===== config.mk =====
export PLATFORM = asap7
export DESIGN_NAME = seq_div_8_bit
export DESIGN_NICKNAME = d
export VERILOG_FILES = /design/src/rtl/seq_div_8_bit.sv
export SDC_FILE = /design/constraint.sdc
export NUM_CORES = 1
export LEC_CHECK = 0
export BUFFER_PORTS_ARGS = -buffer_cell BUFx2_ASAP7_75t_R
export CORE_MARGIN = 2
export CORE_UTILIZATION = 50
export CORNER = TC
export CTS_CLUSTER_SIZE = 24
export DETAILED_ROUTE_END_ITERATION = 6
export GPL_TIMING_DRIVEN = 0
export PLACE_DENSITY_LB_ADDON = 0.1
export SETUP_SLACK_MARGIN = 40.0
export SYNTH_ARGS = -nofsm -noshare
export SYNTH_HDL_FRONTEND = slang
export SYNTH_SLANG_ARGS = --single-unit

===== constraint.sdc =====
# times in ps, capacitances in fF
create_clock -name clk -period 630 [get_ports clk]
set_clock_uncertainty 20 [all_clocks]
set_input_delay 31.5 -clock clk [delete_from_list [all_inputs] [get_ports clk]]
set_output_delay 31.5 -clock clk [all_outputs]
set_load 3 [all_outputs]

===== src/rtl/seq_div_8_bit.sv =====
// Sequential 8-bit unsigned restoring divider: one quotient bit per cycle, MSB first.
// Divide-by-zero completes immediately with quotient all-ones and remainder = dividend.
module seq_div_8_bit (
  input  logic       clk,
  input  logic       rst_n,
  input  logic       start,
  input  logic [7:0] dividend,
  input  logic [7:0] divisor,
  output logic [7:0] quotient,
  output logic [7:0] remainder,
  output logic       busy,
  output logic       done,
  output logic       div_by_zero
);

  localparam int unsigned W  = 8;
  localparam int unsigned CW = 4;
  localparam logic [CW-1:0] LAST_ITER = CW'(W - 1);

  typedef enum logic [1:0] {
    IDLE = 2'd0,
    CALC = 2'd1,
    DONE = 2'd2
  } state_e;

  state_e          state_q;
  logic [CW-1:0]   cnt_q;
  logic [W-1:0]    prem_q;
  logic [W-1:0]    wdvd_q;
  logic [W-1:0]    dvs_q;
  logic [W-1:0]    quot_q;
  logic [W-1:0]    rem_q;
  logic            busy_q;
  logic            done_q;
  logic            dbz_q;

  logic [W:0]      shift_d;
  logic            qbit_d;
  logic [W-1:0]    prem_d;
  logic [W-1:0]    wdvd_d;

  // One restoring step: the 9-bit shifted remainder is compared against the divisor,
  // and the difference always fits in 8 bits when the trial subtraction succeeds.
  always_comb begin
    shift_d = {prem_q, wdvd_q[W-1]};
    qbit_d  = shift_d[W] || (shift_d[W-1:0] >= dvs_q);
    prem_d  = qbit_d ? (shift_d[W-1:0] - dvs_q) : shift_d[W-1:0];
    wdvd_d  = {wdvd_q[W-2:0], qbit_d};
  end

  always_ff @(posedge clk or negedge rst_n) begin
    if (!rst_n) begin
      state_q <= IDLE;
      cnt_q   <= '0;
      prem_q  <= '0;
      wdvd_q  <= '0;
      dvs_q   <= '0;
      quot_q  <= '0;
      rem_q   <= '0;
      busy_q  <= 1'b0;
      done_q  <= 1'b0;
      dbz_q   <= 1'b0;
    end else begin
      case (state_q)
        IDLE, DONE: begin
          done_q <= 1'b0;
          busy_q <= 1'b0;
          if (start) begin
            wdvd_q <= dividend;
            dvs_q  <= divisor;
            prem_q <= '0;
            cnt_q  <= '0;
            if (divisor == '0) begin
              state_q <= DONE;
              quot_q  <= '1;
              rem_q   <= dividend;
              dbz_q   <= 1'b1;
              done_q  <= 1'b1;
            end else begin
              state_q <= CALC;
              busy_q  <= 1'b1;
            end
          end else begin
            state_q <= IDLE;
          end
        end
        CALC: begin
          prem_q <= prem_d;
          wdvd_q <= wdvd_d;
          cnt_q  <= cnt_q + CW'(1);
          // Final iteration writes the result straight into the output registers.
          if (cnt_q == LAST_ITER) begin
            state_q <= DONE;
            cnt_q   <= '0;
            quot_q  <= wdvd_d;
            rem_q   <= prem_d;
            dbz_q   <= 1'b0;
            done_q  <= 1'b1;
            busy_q  <= 1'b0;
          end
        end
        default: begin
          state_q <= IDLE;
          busy_q  <= 1'b0;
          done_q  <= 1'b0;
        end
      endcase
    end
  end

  assign quotient    = quot_q;
  assign remainder   = rem_q;
  assign busy        = busy_q;
  assign done        = done_q;
  assign div_by_zero = dbz_q;

endmodule


==> results.py, run 1 <==
metrics = {
    "route": {
        "vias": 2939,
        "wl_um": 828,
        "via_per_inst": 6.45,
        "drtIter0Drc": 95,
        "routedWlPerCell_um": 1.82,
        "route.detailed.drc": 0,
        "ant_nets": 0,
        "dr.pass1.iters": 4,
    },
    "worst_setup_path": {
        "crit_chain": "INVx1, AND2x2, FAx1, AO21x1, AO22x1, AO221x1, BUFx6f, OR3x1, OA211x2, AOI22x1",
        "required_ps": 646,
        "cp_top_family": "compound AO/OA/AOI/OAI gates",
        "crit_path_top_delay_cell": "DFFASRHQNx1",
        "cp_slowest_stage_delay_ps": 63,
        "critPathArrivalTime_ps": 426,
        "path_class": "reg2reg",
        "startpoint_type": "flip-flop",
        "end_kind": "flip-flop",
        "timing.critical_path.buf_inv": 2,
        "crit_path_max_fanout": 10,
    },
    "synth": {
        "ys_warn_count": 1,
        "ys.flop_type": "DFFASRHQNx1",
        "ys_seq_area_share_pct": 45.2,
        "yosysTopAreaCell": "DFFASRHQNx1",
        "netlist_area_sq_um": 39.4,
        "synth.top_cell.area_share_pct": 45.2,
        "synthCells": 274,
        "synth.area.top_cells": "DFFASRHQNx1, AO21x1, AOI21x1, NAND2x1, INVx1",
        "synth-async-reset-ratio_pct": 100,
        "ys_types": 35,
        "synth_area_per_cell_sq_um": 0.144,
        "synth-seq-cells": 47,
    },
    "cts": {
        "cts_hold_buf": 28,
        "tritoncts": "built",
        "cts_root_buf": "BUFx2",
        "cts-resized-gates": 0,
        "h-tree-depth": 2,
        "cts_setup_buffers": 0,
        "cts_buffer_depth": 2,
        "cts_sinks": 47,
        "cts_made_buffers": 5,
        "clk_latency_ps": 57,
        "cts.clk_slew.worst_paths_ps": 43,
    },
    "power": {
        "power_density_nw_per_um2": 12400,
        "power_w": 0.000607,
        "ir_drop_mv": 3.09,
        "p_leak_nw": 32.8,
    },
    "sta": {
        "maxSlewViolCount": 0,
        "fin_tns_setup_ps": 0,
        "finalHoldViolations": 0,
        "worst_pin_slew_ps": 208,
        "slew_headroom_pct": 35.1,
        "min_period_over_period_pct": 65.1,
        "setup_viol": 0,
        "fmax_mhz": 2440,
        "rsz0062_at_grt": "no",
        "period_minus_slack_ps": 410,
    },
    "layout": {
        "regArea_sq_um": 17.8,
        "multi_input_area_sq_um": 18.7,
        "final_nets": 412,
        "diodes": 0,
        "final_util_pct": 64.2,
        "fin_cells": 456,
        "drive_gt1_share_pct": 36.2,
        "fillerInstances": 413,
        "area_delta_synth_final_pct": 23.7,
        "finish.instance_area_sq_um": 48.8,
    },
    "die": {
        "die_area_sq_um": 166,
        "row_count": 32,
        "ios": 38,
        "start_util_pct": 51.9,
        "fp.coreArea_sq_um": 76.0,
        "dieHeight_um": 12.9,
        "die_width_um": 12.9,
    },
    "global_routing": {
        "grt_max_degree": 48,
        "globalRouteOverflowTotal": 0,
        "m4_usage_pct": 1.97,
        "grt_pass1_vias": 2656,
        "grt-busiest-layer": "M2",
        "grt_util_all_layers_pct": 6.09,
        "grt_pass1_wl_mm": 1.31,
        "grt_use_m3_pct": 12.4,
        "use_m2_pct": 13.4,
    },
    "min_path": {
        "hp-class": "in2reg",
    },
    "place": {
        "dp.cells": 421,
        "portBuffers": 37,
        "placed_area_sq_um": 46.0,
        "place_hpwl_um": 636,
        "place.gp.congestion": 0.572,
    },
    "status": {
        "status": "finished, final reports clean",
    },
    "run": {
        "maxCapViolations": 0,
    },
}
-- cell usage after synthesis, types with 2 or more instances --
cell type and number:
AO22x1 3, OAI21x1 3, MAJx2 2, INVx1 39, INVx2 2, AOI21x1 17, AO32x1 4, NAND2x1 20
AOI22x1 6, NOR2x1 5, AND2x2 10, AND2x4 3, OR2x2 3, DFFASRHQNx1 47, AO221x1 6, OA211x2 12
BUFx2 9, OR3x1 8, XNOR2x2 9, OA21x2 11, XOR2x2 3, OR4x1 2, AO21x1 23, AND3x1 16
-- sequential cells by signal, summed over array words and instances, names as in the netlist --
name / cells
done: 1
remainder: 8
prem_q: 8
div_by_zero: 1
cnt_q: 4
quotient: 8
busy: 1
dvs_q: 8
wdvd_q: 8
-- stage by stage --
step | setup slack, ps | hold WS (ps)
global placement | 230 | 37.3
floorplan | 248 | -9.66
CTS | 223 | 3.30
finish | 220 | 3.76
detailed placement | 226 | 37.6
global route | 210 | 0.881
-- worst reg2reg max path, delay by kind of cell (launching register included) --
| kind | cells | stage delay, ps |
|---|---|---|
| AO/OA/AOI/OAI | 5 | 164 |
| AND/OR/NAND/NOR | 2 | 65 |
| flip-flops | 1 | 62 |
| buffers and inverters | 2 | 55 |
| adder cells (fa/ha/maj) | 1 | 24 |
-- cell families after synthesis --
family | count (synthesis) | share of synthesized area [%]
compound gates | 88 | 25.4
xor+xnor | 12 | 4.88
fa+ha+maj | 3 | 1.18
buf+inv | 54 | 7.36
flops | 47 | 45.2
other cells | 1 | 0.111
simple gates | 69 | 15.9
-- layout by cell type, fill, tap and decap left out, types with 8 or more instances in the layout --
cell type and count:
AND2x2 10, AND3x1 16, AO21x1 23, AOI21x1 17
BUFx2 79, DFFASRHQNx1 47, INVx1 39, NAND2x1 20
OA211x2 12, OA21x2 11, OR3x1 8, TIEHIx1 47
XNOR2x2 9
-- final cells by class --
type	instances	area share, %
Tie cell	47	4.21
Clock buffer	7	1.52
Buffer	12	2.06
Sequential cell	47	36.5
Inverter	42	3.88
Tap cell	64	3.82
Timing Repair Buffer	65	9.71
Multi-Input combinational cell	172	38.3
-- final timing paths --
kind	startpoint	to	slack, ps	cells past startpoint
max in group asynchronous	rst_n	done	541	2
min	divisor[4]	dvs_q[4]	4	4
max	dvs_q[0]	remainder[3]	220	10
min in group asynchronous	rst_n	dvs_q[7]	6	2
min reg2reg	wdvd_q[1]	wdvd_q[2]	33	1
max reg2reg	dvs_q[0]	remainder[3]	220	10
-- power by group --
group	total, W	switching (W)	internal, W
clock	0.0000478	0.0000277	0.0000201
sequential	0.000188	0.0000405	0.000148
combinational	0.000371	0.000184	0.000186
-- layer usage --
layer,wire length [um],vias up
M2,317,1627
M6,0,0
M3,411,164
M5,23,0
M1,-,1122
M7,0,-
M4,75,26
No activity file was read; power rests on OpenSTA's default activity.
==> run 2, diff against run 1 <==
ABC_AREA = 1   (was default)
clock period = 415 ps   (was 630 ps; I/O delays follow)
==> run 2 against run 1 <==
Compared with the run above:
- sequential share of layout area is 4.0 points lower
- area after synthesis rose by 7.9%
- synthesized cell count rose by 14%
==> results.py, run 2 <==
metrics = {
    "route": {
        "vias": 3236,
        "drtIter0Drc": 73,
        "wl_um": 920,
        "dr.max_layer_used": "M5",
        "route.detailed.drc": 0,
        "dr.pass1.iters": 4,
        "wl_m3_um": 441,
        "wl_m2_um": 362,
        "wl_m4_um": 82,
        "via_per_inst": 6.03,
        "ant_nets": 0,
        "routedWlPerCell_um": 1.71,
    },
    "synth": {
        "synth_area_per_cell_sq_um": 0.136,
        "ys_types": 31,
        "synth.top_cell.area_share_pct": 41.9,
        "synth-seq-cells": 47,
        "ys_warn_count": 1,
        "ys.flop_type": "DFFASRHQNx1",
        "synth.most_common_cell": "INVx1",
        "synth-async-reset-ratio_pct": 100,
        "netlist_area_sq_um": 42.5,
        "synth.area.top_cells": "DFFASRHQNx1, AOI21x1, NOR2x1, NAND2x1, INVx1",
        "synth.top_cells.by_count": "INVx1, DFFASRHQNx1, AOI21x1, NOR2x1, NAND2x1",
        "ys_seq_area_share_pct": 41.9,
        "synthCells": 313,
        "yosysTopAreaCell": "DFFASRHQNx1",
    },
    "die": {
        "ios": 38,
        "start_util_pct": 52.3,
        "dieHeight_um": 13.2,
        "die_width_um": 13.2,
        "fp.coreArea_sq_um": 81.3,
        "row_count": 33,
        "die_area_sq_um": 175,
    },
    "global_routing": {
        "grt_pass1_wl_mm": 1.52,
        "grt_pass1_vias": 3098,
        "grt_util_all_layers_pct": 6.47,
        "grt_max_degree": 33,
        "globalRouteOverflowTotal": 0,
    },
    "sta": {
        "maxSlewViolCount": 0,
        "fin_tns_setup_ps": 0,
        "period_minus_slack_ps": 361,
        "slew_headroom_pct": 51.7,
        "min_period_over_period_pct": 87.0,
        "setup_viol": 0,
        "fmax_mhz": 2770,
        "worst_pin_slew_ps": 155,
        "finalHoldViolations": 0,
        "rsz0062_at_grt": "no",
    },
    "place": {
        "place.gp.congestion": 0.567,
        "place_hpwl_um": 673,
        "portBuffers": 37,
    },
    "layout": {
        "area_delta_synth_final_pct": 28.9,
        "final_common_cell": "BUFx2",
        "final_nets": 490,
        "final_util_pct": 67.4,
        "fillerInstances": 477,
        "multi_input_area_sq_um": 21.0,
        "drive_gt1_share_pct": 34.6,
        "final_cell_mix": "BUFx2, INVx1, DFFASRHQNx1, TIEHIx1",
        "regArea_sq_um": 17.8,
        "diodes": 0,
    },
    "cts": {
        "cts_made_buffers": 5,
        "cts_root_buf": "BUFx2",
        "tritoncts": "built",
        "cts.clk_slew.worst_paths_ps": 48,
        "cts_sinks": 47,
        "clk_latency_ps": 59,
        "h-tree-depth": 2,
        "cts_buffer_depth": 2,
    },
    "worst_setup_path": {
        "critPathLaunch": "wdvd_q[7]",
        "crit_path_top_delay_cell": "DFFASRHQNx1",
        "end_kind": "flip-flop",
        "crit_chain": "INVx2, NOR2x1, FAx1, INVx1, NOR2x1, OAI21x1, NOR2x1, OAI21x1, INVx2, AOI22x1, OAI21x1",
        "cp_top_family": "buffers and inverters",
        "reg2reg_setup_slack_ps": 54,
        "crit_path_max_fanout": 6,
        "r2r_start": "wdvd_q[7]",
        "timing.critical_path.buf_inv": 3,
        "path_class": "reg2reg",
        "critPathArrivalTime_ps": 379,
        "cp_slowest_stage_delay_ps": 74,
        "required_ps": 433,
        "startpoint_type": "flip-flop",
    },
    "power": {
        "p_leak_nw": 35.5,
        "power_density_nw_per_um2": 20300,
        "ir_drop_mv": 4.57,
    },
    "run": {
        "maxCapViolations": 0,
    },
    "status": {
        "status": "finished, final reports clean",
    },
    "min_path": {
        "hp-class": "in2async",
    },
}
-- run 2: routing by layer --
layer | vias to the layer above | track usage, %
M5 | 0 | 1.87
M4 | 29 | 1.87
M1 | 1273 | -
M6 | 0 | 0
M3 | 166 | 12.8
M2 | 1768 | 15.1
M7 | - | 0
-- run 2: area by class of cell --
type | count | share of cell area, %
Buffer | 12 | 2.18
Clock buffer | 6 | 0.798
Clock inverter | 2 | 0.372
Inverter | 55 | 4.55
Multi-Input combinational cell | 198 | 38.3
Sequential cell | 47 | 32.5
Tap cell | 66 | 3.51
Tie cell | 47 | 3.75
Timing Repair Buffer | 104 | 14.0
-- run 2: logic make-up after synthesis --
family | count (synthesis) | synth area share (%)
simple gates | 94 | 20.6
compound gates | 92 | 24.1
buf+inv | 67 | 8.64
flops | 47 | 41.9
xor+xnor | 11 | 4.18
fa+ha+maj | 1 | 0.480
other cells | 1 | 0.103
-- run 2: worst reg2reg max path: stages (launching register included) --
cell,delay [ps]
DFFASRHQNx1,74
INVx2,20
NOR2x1,17
FAx1,43
INVx1,27
NOR2x1,17
OAI21x1,16
NOR2x1,19
OAI21x1,21
INVx2,29
AOI22x1,26
OAI21x1,14
-- run 2: final timing paths --
kind	end	depth (start not counted)
hold reg to reg	cnt_q[3]	1
max in group asynchronous	wdvd_q[5]	5
min in group clk	remainder[2]	6
hold / removal	wdvd_q[1]	5
setup reg to reg	prem_q[1]	11
setup / recovery	prem_q[1]	11
-- run 2: what timing repair did --
item                       in CTS  in global routing
setup endpoints to repair      10                 12
hold endpoints to repair       71                  0
setup buffers                   2                  6
pin swaps                       1                  1
gates resized for setup         0                  1
hold buffers                   59                  0
-- run 2: power breakdown --
| part | leakage (nW) | switching (W) | internal [W] |
|---|---|---|---|
| clock network | 0.665 | 0.0000467 | 0.0000177 |
| registers | 8.20 | 0.0000512 | 0.000232 |
| logic | 26.6 | 0.000435 | 0.000332 |
| total | 35.5 | 0.000533 | 0.000582 |
-- run 2: per-stage QoR --
stage / power, W / hold slack (ps) / area, sq um / cells / setup slack (ps)
2_1_floorplan: 0.000899 / -20.4 / 44.6 / 359 / 74.1
3_3_place_gp: 0.000997 / 26.9 / 49.2 / 462 / 34.8
3_5_place_dp: 0.00100 / 27.9 / 49.2 / 462 / 35.9
4_1_cts: 0.00110 / 4.40 / 54.3 / 531 / 41.8
5_1_grt: 0.00117 / 2.84 / 54.8 / 537 / 39.5
6_report: 0.00112 / 5.14 / 54.8 / 537 / 53.7
